$ cat config.mk
export PLATFORM = asap7
export DESIGN_NAME = mult_div_unit
export DESIGN_NICKNAME = d
export VERILOG_FILES = /design/src/rtl/mult_div_unit.sv
export SDC_FILE = /design/constraint.sdc
export NUM_CORES = 1
export LEC_CHECK = 0
export BUFFER_PORTS_ARGS = -buffer_cell BUFx2_ASAP7_75t_R
export CAP_MARGIN = 20
export CORE_MARGIN = 2.5
export CORE_UTILIZATION = 52
export CORNER = TC
export CTS_CLUSTER_SIZE = 8
export DETAILED_ROUTE_END_ITERATION = 8
export PLACE_DENSITY = 0.72
export SYNTH_ARGS = -nofsm -noshare
export SYNTH_HDL_FRONTEND = slang
export SYNTH_SLANG_ARGS = --single-unit
$ cat constraint.sdc
# times in ps, capacitances in fF
create_clock -name clock -period 750 [get_ports clock]
set_clock_uncertainty 5 [all_clocks]
set_input_delay 112.5 -clock clock [delete_from_list [all_inputs] [get_ports clock]]
set_output_delay 112.5 -clock clock [all_outputs]
set_load 2 [all_outputs]
$ cat src/rtl/mult_div_unit.sv
// Iterative HI/LO multiply/divide unit: one radix-2 step per cycle, then a
// sign-fix cycle that writes HI/LO and pulses done.
module mult_div_unit #(
  parameter int WIDTH = 32
) (
  input  logic             clock,
  input  logic             resetFlipFlopD,
  input  logic             flushMulDiv,
  input  logic             startMulDiv,
  input  logic [2:0]       opMulDiv,
  input  logic [WIDTH-1:0] operandA,
  input  logic [WIDTH-1:0] operandB,
  input  logic             readHiLo,
  output logic             busyMulDiv,
  output logic             stallMulDiv,
  output logic [WIDTH-1:0] hiOut,
  output logic [WIDTH-1:0] loOut,
  output logic             doneMulDiv,
  output logic             divByZero
);

  localparam logic [1:0] IDLE = 2'd0, RUN = 2'd1, FIX = 2'd2;
  localparam int CW = $clog2(WIDTH + 1);

  logic [1:0]       state;
  logic [CW-1:0]    cnt;
  logic [WIDTH-1:0] acc_hi, acc_lo, opb;
  logic             is_div, neg_q, neg_r;

  // operand decode: magnitudes are taken only for the signed ops
  logic             op_signed, a_neg, b_neg;
  logic [WIDTH-1:0] a_mag, b_mag;
  assign op_signed = ~opMulDiv[0];
  assign a_neg     = op_signed & operandA[WIDTH-1];
  assign b_neg     = op_signed & operandB[WIDTH-1];
  assign a_mag     = a_neg ? -operandA : operandA;
  assign b_mag     = b_neg ? -operandB : operandB;

  // shift-add multiply step: acc_lo holds the multiplier, product builds in {acc_hi,acc_lo}
  logic [WIDTH:0]   mul_sum;
  logic [WIDTH-1:0] mul_hi, mul_lo;
  assign mul_sum = {1'b0, acc_hi} + (acc_lo[0] ? {1'b0, opb} : '0);
  assign mul_hi  = mul_sum[WIDTH:1];
  assign mul_lo  = {mul_sum[0], acc_lo[WIDTH-1:1]};

  // restoring divide step: acc_hi is the partial remainder, acc_lo the dividend/quotient
  logic [WIDTH:0]   div_shl;
  logic             div_ge;
  logic [WIDTH-1:0] div_hi, div_lo;
  assign div_shl = {acc_hi, acc_lo[WIDTH-1]};
  assign div_ge  = div_shl >= {1'b0, opb};
  assign div_hi  = div_ge ? (div_shl[WIDTH-1:0] - opb) : div_shl[WIDTH-1:0];
  assign div_lo  = {acc_lo[WIDTH-2:0], div_ge};

  // sign fix; a zero divisor leaves the dividend in the remainder, so HI
  // comes back as operandA once the dividend sign is reapplied
  logic [2*WIDTH-1:0] prod_s;
  logic [WIDTH-1:0]   quo_s, rem_s, fix_hi, fix_lo;
  logic               dbz;
  assign prod_s = neg_q ? -{acc_hi, acc_lo} : {acc_hi, acc_lo};
  assign quo_s  = neg_q ? -acc_lo : acc_lo;
  assign rem_s  = neg_r ? -acc_hi : acc_hi;
  assign dbz    = (opb == '0);
  assign fix_hi = is_div ? rem_s : prod_s[2*WIDTH-1:WIDTH];
  assign fix_lo = is_div ? (dbz ? '1 : quo_s) : prod_s[WIDTH-1:0];

  assign busyMulDiv  = (state != IDLE);
  assign stallMulDiv = busyMulDiv & (readHiLo | startMulDiv);

  always_ff @(posedge clock or posedge resetFlipFlopD) begin
    if (resetFlipFlopD) begin
      state      <= IDLE;
      cnt        <= '0;
      acc_hi     <= '0;
      acc_lo     <= '0;
      opb        <= '0;
      is_div     <= 1'b0;
      neg_q      <= 1'b0;
      neg_r      <= 1'b0;
      hiOut      <= '0;
      loOut      <= '0;
      doneMulDiv <= 1'b0;
      divByZero  <= 1'b0;
    end else begin
      doneMulDiv <= 1'b0;
      if (flushMulDiv) begin
        state <= IDLE;
        cnt   <= '0;
      end else begin
        case (state)
          IDLE: if (startMulDiv) begin
            if (!opMulDiv[2]) begin
              acc_hi <= '0;
              acc_lo <= a_mag;
              opb    <= b_mag;
              is_div <= opMulDiv[1];
              neg_q  <= a_neg ^ b_neg;
              neg_r  <= a_neg;
              cnt    <= '0;
              state  <= RUN;
            end else if (opMulDiv == 3'b100) begin
              hiOut <= operandA;
            end else if (opMulDiv == 3'b101) begin
              loOut <= operandA;
            end
          end
          RUN: begin
            acc_hi <= is_div ? div_hi : mul_hi;
            acc_lo <= is_div ? div_lo : mul_lo;
            cnt    <= cnt + 1'b1;
            if (cnt == CW'(WIDTH - 1)) state <= FIX;
          end
          FIX: begin
            hiOut      <= fix_hi;
            loOut      <= fix_lo;
            doneMulDiv <= 1'b1;
            if (is_div) divByZero <= dbz;
            state      <= IDLE;
          end
          default: state <= IDLE;
        endcase
      end
    end
  end

endmodule

[Word-level counts from Yosys, hierarchy flattened]
Index checks and enable logic that the tools add are counted.
Word-level totals
  register bits after elaboration: 173
  bits of input ports: 72
  word-level logic and storage cells: 94
Cells by class
  $lt $le $gt $ge: 1
  reductions and logical operators: 13
  $add $sub $neg: 8
  bitwise operators: 8
  mux-type cells: 38
  equal/unequal tests: 14
Operators with widths (count)
  $mux W32: 22
  $pmux W32 S2: 4
  $neg A32 Y32: 4
  $mux W64: 1
  $neg A64 Y64: 1
  $add A32 B32 Y33: 1
  $ge A33 B32 Y1: 1
  $logic_not A32 Y1: 1
  $sub A32 B32 Y32: 1
  $mux W6: 3
  $ne A2 B2 Y1 const B: 6
  $pmux W6 S2: 1
  $ne A3 B3 Y1 const B: 3
  $reduce_and A3 Y1: 3
  $mux W2: 4
  $reduce_and A4 Y1: 2
  $add A6 B1 Y6 const B: 1
  $eq A3 B3 Y1 const B: 2
  $eq A6 B5 Y1 const B: 1
  $reduce_and A6 Y1: 1
  $reduce_bool A2 Y1: 3
  $reduce_and A5 Y1: 1
  $pmux W2 S2: 1
  $and A1 B1 Y1: 3
  8 further kinds: 11

[Depth between registers and ports, before layout]
Gate-level depths: netlist of run 1.
  depth in word-level cells: 6
  mapped depth: 17
  gate-level depth less buffers: 13

[Worst setup path before layout of run 1]
Ideal clock, no wire load.
  path kind: flip-flop to flip-flop
  start point: reg acc_lo[0]
  end point: reg acc_hi[25]
  path buffers: 5
  slack: 106.9 ps
  cell stages (with the launch flop): 18
  arrival time: 629.6 ps
  cells stage by stage: DFFASRHQNx1 > BUFx2 > BUFx2 > BUFx2 > BUFx2 > BUFx2 > OR3x1 > FAx1 > NAND2x1 > MAJx2 > OA221x2 > OA22x2 > OA22x2 > OA211x2 > OR3x1 > OA222x2 > XNOR2x2 > AO222x2
On the way
  word-level cells in the longest chain between the ends: 4
Ends and longest elaborated chain
  start, declared: RTL line 27  | logic [WIDTH-1:0] acc_hi, acc_lo, opb;
  start signal, assigned: RTL line 94  | acc_lo <= a_mag;
  start signal, assigned: RTL line 109  | acc_lo <= is_div ? div_lo : mul_lo;
  $mux W32: RTL line 42  | assign mul_sum = {1'b0, acc_hi} + (acc_lo[0] ? {1'b0, opb} : '0);
  $add A32 B32 Y33: RTL line 42
  $mux W32: RTL line 108  | acc_hi <= is_div ? div_hi : mul_hi;
  $pmux W32 S2: RTL line 90  | case (state)
  end signal, assigned: RTL line 108
  end, declared: RTL line 27
Every way passes these cells.
A chain may end at the register's enable or synchronous reset.

[Worst setup path after layout of run 1]
  start point: reg acc_hi[10]
  end point: reg acc_hi[5]
On the way
  word-level cells in the longest chain between the ends: 4
Ends and longest elaborated chain
  $ge A33 B32 Y1: RTL line 51  | assign div_ge = div_shl >= {1'b0, opb};
  $mux W32: RTL line 52  | assign div_hi = div_ge ? (div_shl[WIDTH-1:0] - opb) : div_shl[WIDTH-1:0];
  $mux W32: RTL line 108
  $pmux W32 S2: RTL line 90
Every way passes these cells.

==> metrics.md, run 1 <==
| Metric | Value |
|---|---|
| Status | `complete, but fails checks` |
| Failing checks | `max-slew violations` |
| CP peak stage delay | `119 ps` |
| Simple-Gate Fraction of Synth Area | `0.215` |
| Setup TNS Final | `0 ps` |
| Reg-to-reg endpoint | `acc_hi[5]` |
| Sequential element share of the synthesized area | `0.246` |
| Final HPWL DP | `5450 µm` |
| Sequential power share | `0.226` |
| Max-slew violations | `67` |
| Async set or reset register ratio after synthesis | `1.00` |
| Hold buffers post-CTS | `0` |
| Comb power frac | `0.664` |
| Leakage dissipation | `0.219 µW` |
| Main combinational cell family by area after synthesis | `compound AO/OA/AOI/OAI gates` |
| CTS root buf | `BUFx8` |
| Fmax | `1650 MHz` |
| Cells along the critical path | `INVx1 -> AO22x1 -> AO32x1 -> AO221x1 -> AO221x1 -> AO21x1 -> AO21x1 -> BUFx6f -> AND2x2 -> XNOR2x2 -> OA211x2 -> AO21x1` |
| Num CTS Buffers | `17` |
| Worst-path fanout max | `33` |
| Post-DR vias/cell | `8.57` |
| Hold WS | `35.3 ps` |
| Row cnt | `83` |
| Initial Utilization | `0.527` |
| Vias in the first global route | `18400` |
| Antenna diodes | `0` |
| RSZ-0062 raised after global routing | `no` |
| Worst reg2reg path startpoint | `acc_hi[10]` |
| Die W | `27.6 µm` |
| Clk pwr share | `0.110` |
| Xor/xnor share of the synthesized area | `0.163` |
| Register area | `65.6 µm²` |
| DR iter-0 viols | `616` |
| RePlAce Congestion | `0.613` |
| CTS tree | `done` |
| YS warnings | `1` |
| Largest net degree at the start of global routing | `144` |
| Commonest non-fill, non-tap cells in the layout | `AO21x1 (272), XNOR2x2 (202), DFFASRHQNx1 (173), TIEHIx1 (173), INVx1 (164)` |
| Yosys reg bits | `173` |
| Setup violators final | `0` |
| Post-synthesis adder-cell area fraction | `0.0242` |
| Slowest stage cell, crit path | `DFFASRHQNx1` |
| Post-DRT Antenna Nets | `0` |
| R2r setup slk | `142 ps` |
| Die Footprint | `764 µm²` |
| Tot GR Track Use | `0.113` |
| Most frequent CP cell | `AO21x1` |
| Worst-Skew Late Latency | `86 ps` |
| Ratio of cells with drive above 1 in the final layout | `0.427` |
| Syn Inst Count | `2151` |
| IO buf count | `139` |
| Worst Tran Pin Value | `448 ps` |
| Share of the synthesized area in the top cell type | `0.246` |
| Switching fraction of total power | `0.425` |
| Global-route wire length before repair | `10800 µm` |
| Unique cell type count in the Yosys netlist | `41` |
| Net Switching | `1210 µW` |
| Clk sinks | `173` |
| # DRC | `0` |
| H-tree Lvls | `4` |
| Reg2Reg Depth | `12` |
| Filler cell count | `2741` |
| CP Capture Type | `flip-flop` |
| Cell Area, Synth | `267 µm²` |
| Syn Area/Cell | `0.124 µm²` |
| Relative slew slack | `-0.400` |
| WP data required | `807 ps` |
| CTS clk-pin slew, worst paths | `14 ps` |
| Die Height | `27.6 µm` |
| Area leader, netlist | `DFFASRHQNx1` |
| Pwr per Cell Area | `9930 nW/µm²` |
| Crit path DAT | `665 ps` |
| TritonRoute pass-1 iters | `4` |
| DR vias | `21500` |
| Num ports | `140` |
| # nets final | `2408` |
| Peak VDD IR | `3.59 mV` |
| Critical path type | `flip-flop to flip-flop` |
| Final Hold Fails | `0` |
| Crit path time final | `608 ps` |
| Maximum root-to-sink buffer count | `2` |
| Pwr Total | `2840 µW` |
| Setup bufs post-CTS | `0` |
| Total grt overflow | `0` |
| Commonest non-fill, non-tap cell in the layout | `AO21x1` |
| Final WL | `7360 µm` |
| Area of the multi-input gates | `182 µm²` |
| Top post-synthesis cells by area | `DFFASRHQNx1 (25%), XNOR2x2 (12%), AO21x1 (8.9%)` |
| Internal power | `1640 µW` |
| Startpoint types | `flip-flop` |
| Max-cap violations | `0` |
| Synth-to-Final Area Change | `7.42%` |
| Total core area | `506 µm²` |
| Primary FF master, synth | `DFFASRHQNx1` |
| Worst hold path type | `input port to asynchronous set/reset pin` |
| Complex-gate fraction of the synthesized area | `0.279` |
| Post-CTS Resized | `0` |
| Post-route clock period utilization | `0.810` |
| WL/cell | `2.93 µm` |
==> sequential cells by signal, summed over array words and instances (netlist names) <==
signal / count
acc_hi: 32
acc_lo: 32
hiOut: 32
loOut: 32
opb: 32
cnt: 6
state: 2
divByZero: 1
doneMulDiv: 1
is_div: 1
neg_q: 1
neg_r: 1
==> final cells by class <==
class | count | share of cell area
Clock buffer | 23 | 0.0220
Clock inverter | 9 | 0.00392
Inverter | 166 | 0.0256
Tap cell | 166 | 0.0169
Tie cell | 173 | 0.0264
Timing Repair Buffer | 157 | 0.0417
Multi-Input combinational cell | 1646 | 0.634
Sequential cell | 173 | 0.229
==> worst max-delay path by stage <==
stage,start,to,cells after the start
final,acc_hi[10],acc_hi[5],12
after global routing,acc_hi[10],acc_hi[5],12
after CTS,acc_hi[10],acc_hi[5],12
after detailed placement,operandB[3],opb[31],12
after global placement,operandB[3],opb[31],12
after floorplan,acc_lo[0],acc_hi[25],17
==> logic make-up after synthesis <==
| kind of cell | count (synthesis) |
|---|---|
| xor+xnor | 271 |
| other cells | 1 |
| buf+inv | 331 |
| simple gates | 637 |
| compound gates | 690 |
| fa+ha+maj | 48 |
| flops | 173 |
==> routing by layer <==
metal  vias up  wire, µm  track usage
M7           -         0            0
M6           0        24            0
M5          10       223       0.0266
M4         165       993       0.0393
M3        1684      3540        0.222
M2       12000      2580        0.261
M1        7643         -            -
==> power by group through the flow <==
stage               Clock (µW)  Combinational [µW]  Sequential (µW)
finish                     313                1890              641
global route               324                1950              651
CTS                        316                1870              636
detailed placement           0                1870              641
global placement             0                1850              639
floorplan                    0                1800              490
==> worst max-delay path, delay by kind of cell (launching register included) <==
kind,cells,cell delay [ps]
flip-flops,1,119
buffers and inverters,2,91
AND/OR/NAND/NOR,1,44
AO/OA/AOI/OAI,8,269
XOR/XNOR,1,28
==> cells in the mapped netlist, drive strengths merged, types with 61 or more instances <==
library cell and count:
AO21 272, XNOR2 202, DFFASRHQN 173, INV 166
BUF 165, AND2 155, OA21 150, NAND2 115
AND3 94, NOR2 94, OA211 82, XOR2 69
OR2 61
==> through the flow <==
| stage | utilization | setup slack (ps) | cells | cell area, µm² |
|---|---|---|---|---|
| floorplan | - | 107 | 2323 | 274 |
| global placement | 0.551 | 140 | 2481 | 279 |
| detailed placement | 0.551 | 137 | 2481 | 279 |
| CTS | 0.566 | 173 | 2513 | 286 |
| global route | 0.566 | 141 | 2513 | 286 |
| finish | 0.566 | 142 | 2513 | 286 |
No activity file was read; power rests on OpenSTA's default activity.
==> inputs of run 2 (changes only) <==
Settings changed: PLACE_DENSITY 0.72 to 0.75.
Clock period 750 ps to 530 ps, I/O delays scaled along.
==> metrics.md, run 2 (synthesis gave the netlist of run 1 again) <==
| Metric | Value |
|---|---|
| Final core occ | `0.588 (+0.0220)` |
| Antenna diodes | `0 (unchanged)` |
| Synth-to-Final Area Change | `11.6%` |
| Leakage dissipation | `0.235 µW (+7.3%)` |
| Worst-path fanout max | `63 (+91%)` |
| IO buf count | `139 (unchanged)` |
| Final HPWL DP | `5650 µm (+3.7%)` |
| Tot GR Track Use | `0.113 (+0.000590)` |
| Row cnt | `83 (unchanged)` |
| Post-route cell area | `297 µm² (+3.9%)` |
| Setup violators final | `7 (+7)` |
| TritonRoute pass-1 iters | `4 (unchanged)` |
| Die Footprint | `764 µm² (unchanged)` |
| CTS root buf | `BUFx8` |
| Post-DRT Antenna Nets | `0 (unchanged)` |
| Hold buffers post-CTS | `0 (unchanged)` |
| Failing checks | `negative setup slack` |
| Startpoint types | `flip-flop` |
| CP Capture Type | `flip-flop` |
| Cell area after placement | `289 µm² (+3.7%)` |
| H-tree Lvls | `4 (unchanged)` |
| Fmax | `1760 MHz (+7.2%)` |
| # nets final | `2529 (+5.0%)` |
| WP data required | `599 ps (-209 ps)` |
| Fin worst setup slack | `-36.7 ps (-179 ps)` |
| M4 wire length | `1090 µm (+9.5%)` |
| Status | `complete, but fails checks` |
| Die Height | `27.6 µm (unchanged)` |
| Worst-Skew Late Latency | `85 ps (about the same)` |
| Post-Layout Cell Count | `2634 (+4.8%)` |
| WL/cell | `2.81 µm (-4.2%)` |
| Critical Path Source | `acc_lo[0]` |
| Final Hold Fails | `0 (unchanged)` |
| Die W | `27.6 µm (unchanged)` |
| Total grt overflow | `0 (unchanged)` |
| DR iter-0 viols | `531 (-14%)` |
| Clk sinks | `173 (unchanged)` |
| Filler cell count | `2679 (-2.3%)` |
| Cells along the critical path | `BUFx10 -> BUFx3 -> AND2x2 -> OA21x2 -> OA21x2 -> AND3x1 -> AOI211x1 -> OA22x2 -> OA21x2 -> XNOR2x2 -> AO222x2` |
| Crit path DAT | `635 ps (-30 ps)` |
| DRT M2 WL | `2510 µm (-2.7%)` |
| Most frequent CP cell | `OA21x2` |
| Crit path time final | `567 ps (-40.9 ps)` |
| Max-slew violations | `0 (-100%)` |
| Post-route clock period utilization | `1.07 (+0.259)` |
| CTS clk-pin slew, worst paths | `15 ps (about the same)` |
| Critical path type | `flip-flop to flip-flop` |
| CP peak stage delay | `79 ps (-40 ps)` |
| Pwr per Cell Area | `13900 nW/µm² (+40%)` |
| Worst hold path type | `input port to asynchronous set/reset pin` |
| Setup TNS Final | `-165 ps (-165 ps)` |
| Maximum root-to-sink buffer count | `2 (unchanged)` |
| Post-DR vias/cell | `8.38 (-2.2%)` |
| Num CTS Buffers | `17 (unchanged)` |
| Num ports | `140 (unchanged)` |
| Peak VDD IR | `5.49 mV (+53%)` |
| Global-route wire length before repair | `10900 µm (+0.79%)` |
| Largest net degree at the start of global routing | `107 (-26%)` |
| Worst reg2reg path startpoint | `acc_lo[0]` |
| Placed instance count | `2595 (+4.6%)` |
| CTS tree | `done` |
| Final WL | `7390 µm (+0.37%)` |
| Relative slew slack | `0.168 (+0.568)` |
| Ratio of cells with drive above 1 in the final layout | `0.456 (+0.0297)` |
| RePlAce Congestion | `0.617 (+0.55%)` |
| Vias in the first global route | `19000 (+3.5%)` |
| Total core area | `506 µm² (unchanged)` |
| Commonest non-fill, non-tap cell in the layout | `AO21x1` |
| DR vias | `22100 (+2.6%)` |
| Slowest stage cell, crit path | `BUFx3` |
| Worst Tran Pin Value | `266 ps (-182 ps)` |
| Commonest non-fill, non-tap cells in the layout | `AO21x1 (272), XNOR2x2 (202), DFFASRHQNx1 (173), TIEHIx1 (173), INVx1 (164)` |
| Max-cap violations | `0 (unchanged)` |
| WL M3 | `3590 µm (+1.4%)` |
| DP Worst Slack | `-48.4 ps (-185 ps)` |
| Initial Utilization | `0.527 (unchanged)` |
| # DRC | `0 (unchanged)` |
[run 2: cell types whose count changed in the layout (fill, tap and decap cells not counted), moves of 3 or more]
| cell | change |
|---|---|
| BUFx3 | +117 |
| BUFx6f | +4 |
| INVx6 | -3 |
| NOR2x1 | -4 |
| NOR2x2 | +4 |
[run 2: metal layers]
metal  track usage  vias to the layer above  share of wire
M3           0.228                     1936           0.49
M1               -                     7885              -
M5          0.0246                        2          0.027
M6               0                        0        0.00014
M4          0.0376                      168           0.15
M2           0.259                    12100           0.34
M7               0                        -              0
[run 2: layout make-up]
type                            count  area [µm²]  area share
Multi-Input combinational cell   1646         182       0.611
Timing Repair Buffer              278        22.8      0.0765
Tie cell                          173        7.57      0.0254
Sequential cell                   173        65.6       0.220
Inverter                          166        7.33      0.0247
Tap cell                          166        4.84      0.0163
Clock buffer                       22        5.88      0.0198
Clock inverter                     10        1.60     0.00539
[run 2: power by group]
part           switching, µW  internal, µW
sequential               192           570
combinational           1370          1590
clock                    180           242
[run 2: stage by stage]
step / power (µW) / hold slack, ps
floorplan: 3260 / 51.0
global placement: 3640 / 52.5
detailed placement: 3670 / 53.3
global route: 4260 / 14.6
finish: 4140 / 18.3
CTS: 4090 / 16.7
[run 2: critical path, delay by kind of cell (launching register included)]
kind	cells	cell delay, ps
xor+xnor	1	35
buf+inv	2	118
simple gates	2	54
compound gates	6	189
flops	1	74
[run 2: repair_timing]
action                                  CTS  global route
gates resized for setup                   0             4
setup buffers                             0             7
endpoints found under the hold margin     0             0
endpoints found under the setup margin    0             7
[run 2: worst paths after layout]
kind,depth (start not counted),endpoint,slack [ps]
min,3,cnt[4],18
min reg2reg,1,hiOut[25],53
max in group asynchronous,3,hiOut[12],400
max,11,acc_hi[30],-37
max reg2reg,11,acc_hi[30],-37
min in group clock,2,is_div,21
==> inputs of run 3 (changes only) <==
Settings changed: ABC_AREA set to 1, PLACE_DENSITY 0.75 to 0.74.
==> metrics.md, run 3 <==
| Metric | Value |
|---|---|
| Ratio of cells with drive above 1 in the final layout | `0.232 (-0.224)` |
| Yosys reg bits | `173 (unchanged)` |
| IO buf count | `139 (unchanged)` |
| CP Capture Type | `flip-flop` |
| WL M3 | `4240 µm (+18%)` |
| Startpoint types | `flip-flop` |
| Cell Area, Synth | `316 µm² (+18%)` |
| Post-DRT Antenna Nets | `0 (unchanged)` |
| Final Hold Fails | `0 (unchanged)` |
| Hold WS | `15.9 ps (-2.47 ps)` |
| TritonRoute pass-1 iters | `4 (unchanged)` |
| Slowest stage cell, crit path | `DFFASRHQNx1` |
| Total core area | `597 µm² (+18%)` |
| H-tree Lvls | `4 (unchanged)` |
| Max-slew violations | `34 (+34)` |
| Initial Utilization | `0.528 (+0.00150)` |
| RePlAce Congestion | `0.690 (+12%)` |
| Fmax | `2010 MHz (+14%)` |
| CTS tree | `done` |
| Num CTS Buffers | `17 (unchanged)` |
| Antenna diodes | `0 (unchanged)` |
| Reg2Reg Depth | `13 (+2)` |
| CTS clk-pin slew, worst paths | `15 ps (about the same)` |
| Syn Inst Count | `2790 (+30%)` |
| Share of the synthesized area in the top cell type | `0.208 (-0.0382)` |
| Primary FF master, synth | `DFFASRHQNx1` |
| Worst-Skew Late Latency | `86 ps (about the same)` |
| Setup TNS Final | `0 ps (+165 ps)` |
| Largest net degree at the start of global routing | `77 (-28%)` |
| Worst hold path type | `input port to asynchronous set/reset pin` |
| Max-cap violations | `0 (unchanged)` |
| Die Height | `29.6 µm (+7.2%)` |
| YS warnings | `1 (unchanged)` |
| Post-CTS Resized | `0 (unchanged)` |
| Post-synth top cells | `INVx1 (358), NOR2x1 (324), NAND2x1 (294)` |
| # DRC | `0 (unchanged)` |
| Row cnt | `90 (+8.4%)` |
| Vias in the first global route | `22900 (+21%)` |
| Leakage dissipation | `0.254 µW (+8.2%)` |
| Top post-synthesis cells by area | `DFFASRHQNx1 (21%), OAI21x1 (9.1%), NOR2x1 (9.0%)` |
| Status | `complete, but fails checks` |
| Post-DR vias/cell | `7.98 (-4.9%)` |
| Setup bufs post-CTS | `0 (unchanged)` |
| WP data required | `588 ps (-10 ps)` |
| Crit path DAT | `555 ps (-80 ps)` |
| Async set or reset register ratio after synthesis | `1.00 (unchanged)` |
| Global-route wire length before repair | `13300 µm (+22%)` |
| M4 wire length | `1410 µm (+30%)` |
| CTS root buf | `BUFx8` |
| Syn Area/Cell | `0.113 µm² (-8.7%)` |
| Die W | `29.6 µm (+7.2%)` |
| DP Worst Slack | `65.7 ps (+114 ps)` |
| Final WL | `9060 µm (+23%)` |
| Num ports | `140 (unchanged)` |
| DRT M2 WL | `3050 µm (+21%)` |
| DR iter-0 viols | `479 (-9.8%)` |
| Top-count cell post-synth | `INVx1` |
| Worst Tran Pin Value | `334 ps (+67.7 ps)` |
| # nets final | `3111 (+23%)` |
| Critical path type | `flip-flop to flip-flop` |
| Maximum root-to-sink buffer count | `2 (unchanged)` |
| Tot GR Track Use | `0.122 (+0.00929)` |
| WL/cell | `2.80 µm (about the same)` |
| RSZ-0062 raised after global routing | `no` |
| Die Footprint | `878 µm² (+15%)` |
| Commonest non-fill, non-tap cell in the layout | `INVx1` |
| Fin worst setup slack | `33.3 ps (+70.0 ps)` |
| Uppermost layer routed | `M7` |
| Placed instance count | `3198 (+23%)` |
| Post-Layout Cell Count | `3230 (+23%)` |
| Failing checks | `max-slew violations` |
| Total grt overflow | `0 (unchanged)` |
| CP peak stage delay | `77 ps (-2 ps)` |
| Final HPWL DP | `7380 µm (+31%)` |
| Hold buffers post-CTS | `0 (unchanged)` |
| Commonest non-fill, non-tap cells in the layout | `INVx1 (353), NOR2x1 (324), NAND2x1 (294)` |
| Synth-to-Final Area Change | `7.79%` |
| Sequential element share of the synthesized area | `0.208 (-0.0382)` |
| Worst-path fanout max | `41 (-35%)` |
| Setup violators final | `0 (-7)` |
| Pwr per Cell Area | `10100 nW/µm² (-28%)` |
| Cells along the critical path | `BUFx6f -> INVx3 -> AND3x1 -> NOR2x1 -> NAND3x1 -> NOR2x1 -> NAND2x1 -> AOI21x1 -> INVx1 -> NAND3x1 -> AOI21x1 -> OAI21x1 -> NAND2x1` |
| DR vias | `25800 (+17%)` |
| Clk sinks | `173 (unchanged)` |
| Relative slew slack | `-0.0436 (-0.212)` |
| Reg-to-reg endpoint | `acc_hi[24]` |
| Worst reg2reg path startpoint | `acc_lo[0]` |
| Post-route clock period utilization | `0.937 (-0.132)` |
| Crit path time final | `497 ps (-70.0 ps)` |
| Area leader, netlist | `DFFASRHQNx1` |
| Peak VDD IR | `4.07 mV (-26%)` |
| Unique cell type count in the Yosys netlist | `43 (+4.9%)` |
| R2r setup slk | `33 ps (+70 ps)` |
## run 3: changes by cell type after synthesis, moves of 35 or more
cell | previous run | this run
AOI21x1 | 32 | 222
NAND2x1 | 115 | 294
MAJx2 | 46 | 2
OA211x2 | 82 | 1
XNOR2x2 | 202 | 28
OR2x2 | 61 | 12
BUFx3 | 0 | 35
BUFx2 | 165 | 92
OAI21x1 | 31 | 246
NOR2x1 | 94 | 324
XOR2x2 | 69 | 118
AND3x1 | 94 | 56
AOI22x1 | 2 | 53
INVx1 | 166 | 358
## run 3: critical path: cells and delay by family (launching register included)
kind	cells	cell delay [ps]
AND/OR/NAND/NOR	7	198
AO/OA/AOI/OAI	3	55
flip-flops	1	77
buffers and inverters	3	106
## run 3: cell type report
type	instances	area [µm²]
multi-input cells	2081	219
clock inverters	12	2.65
fillers	3248	257
inverters	380	17.1
clock buffers	20	5.86
tie cells	173	7.57
repair buffers	211	16.7
well taps	180	5.25
flip-flops and latches	173	65.6
## run 3: worst max path at each step
| stage | from | endpoint | slack, ps | cells after the start |
|---|---|---|---|---|
| after global placement | acc_lo[0] | acc_hi[24] | 68 | 13 |
| after CTS | acc_lo[0] | acc_hi[24] | 67 | 13 |
| after global routing | acc_lo[0] | acc_hi[24] | 32 | 13 |
| after floorplan | acc_lo[0] | acc_hi[23] | 111 | 14 |
| after detailed placement | acc_lo[0] | acc_hi[24] | 66 | 13 |
| final | acc_lo[0] | acc_hi[24] | 33 | 13 |
## run 3: routing by layer
metal	track usage	vias to the layer above
M1	-	9405
M2	0.274	13900
M3	0.240	2142
M4	0.0501	264
M5	0.0319	22
M6	0.000140	2
M7	0.00167	-
## run 3: metrics by stage
stage | total power [µW] | utilization | instance area (µm²)
6_report | 3420 | 0.570 | 340
3_5_place_dp | 2940 | 0.555 | 332
4_1_cts | 3390 | 0.570 | 340
3_3_place_gp | 2920 | 0.555 | 332
5_1_grt | 3520 | 0.570 | 340
2_1_floorplan | 2630 | - | 323
## run 3: logic make-up after synthesis
| group | share of synthesized area |
|---|---|
| adder cells (fa/ha/maj) | 0.00213 |
| flip-flops | 0.208 |
| other | 0.000139 |
| buffers and inverters | 0.0968 |
| AO/OA/AOI/OAI | 0.321 |
| AND/OR/NAND/NOR | 0.293 |
| XOR/XNOR | 0.0792 |
## run 3: power breakdown
group / internal, µW / switching, µW / total, µW
clock network: 251 / 197 / 447
registers: 481 / 166 / 647
logic: 917 / 1410 / 2330
total: 1650 / 1770 / 3420
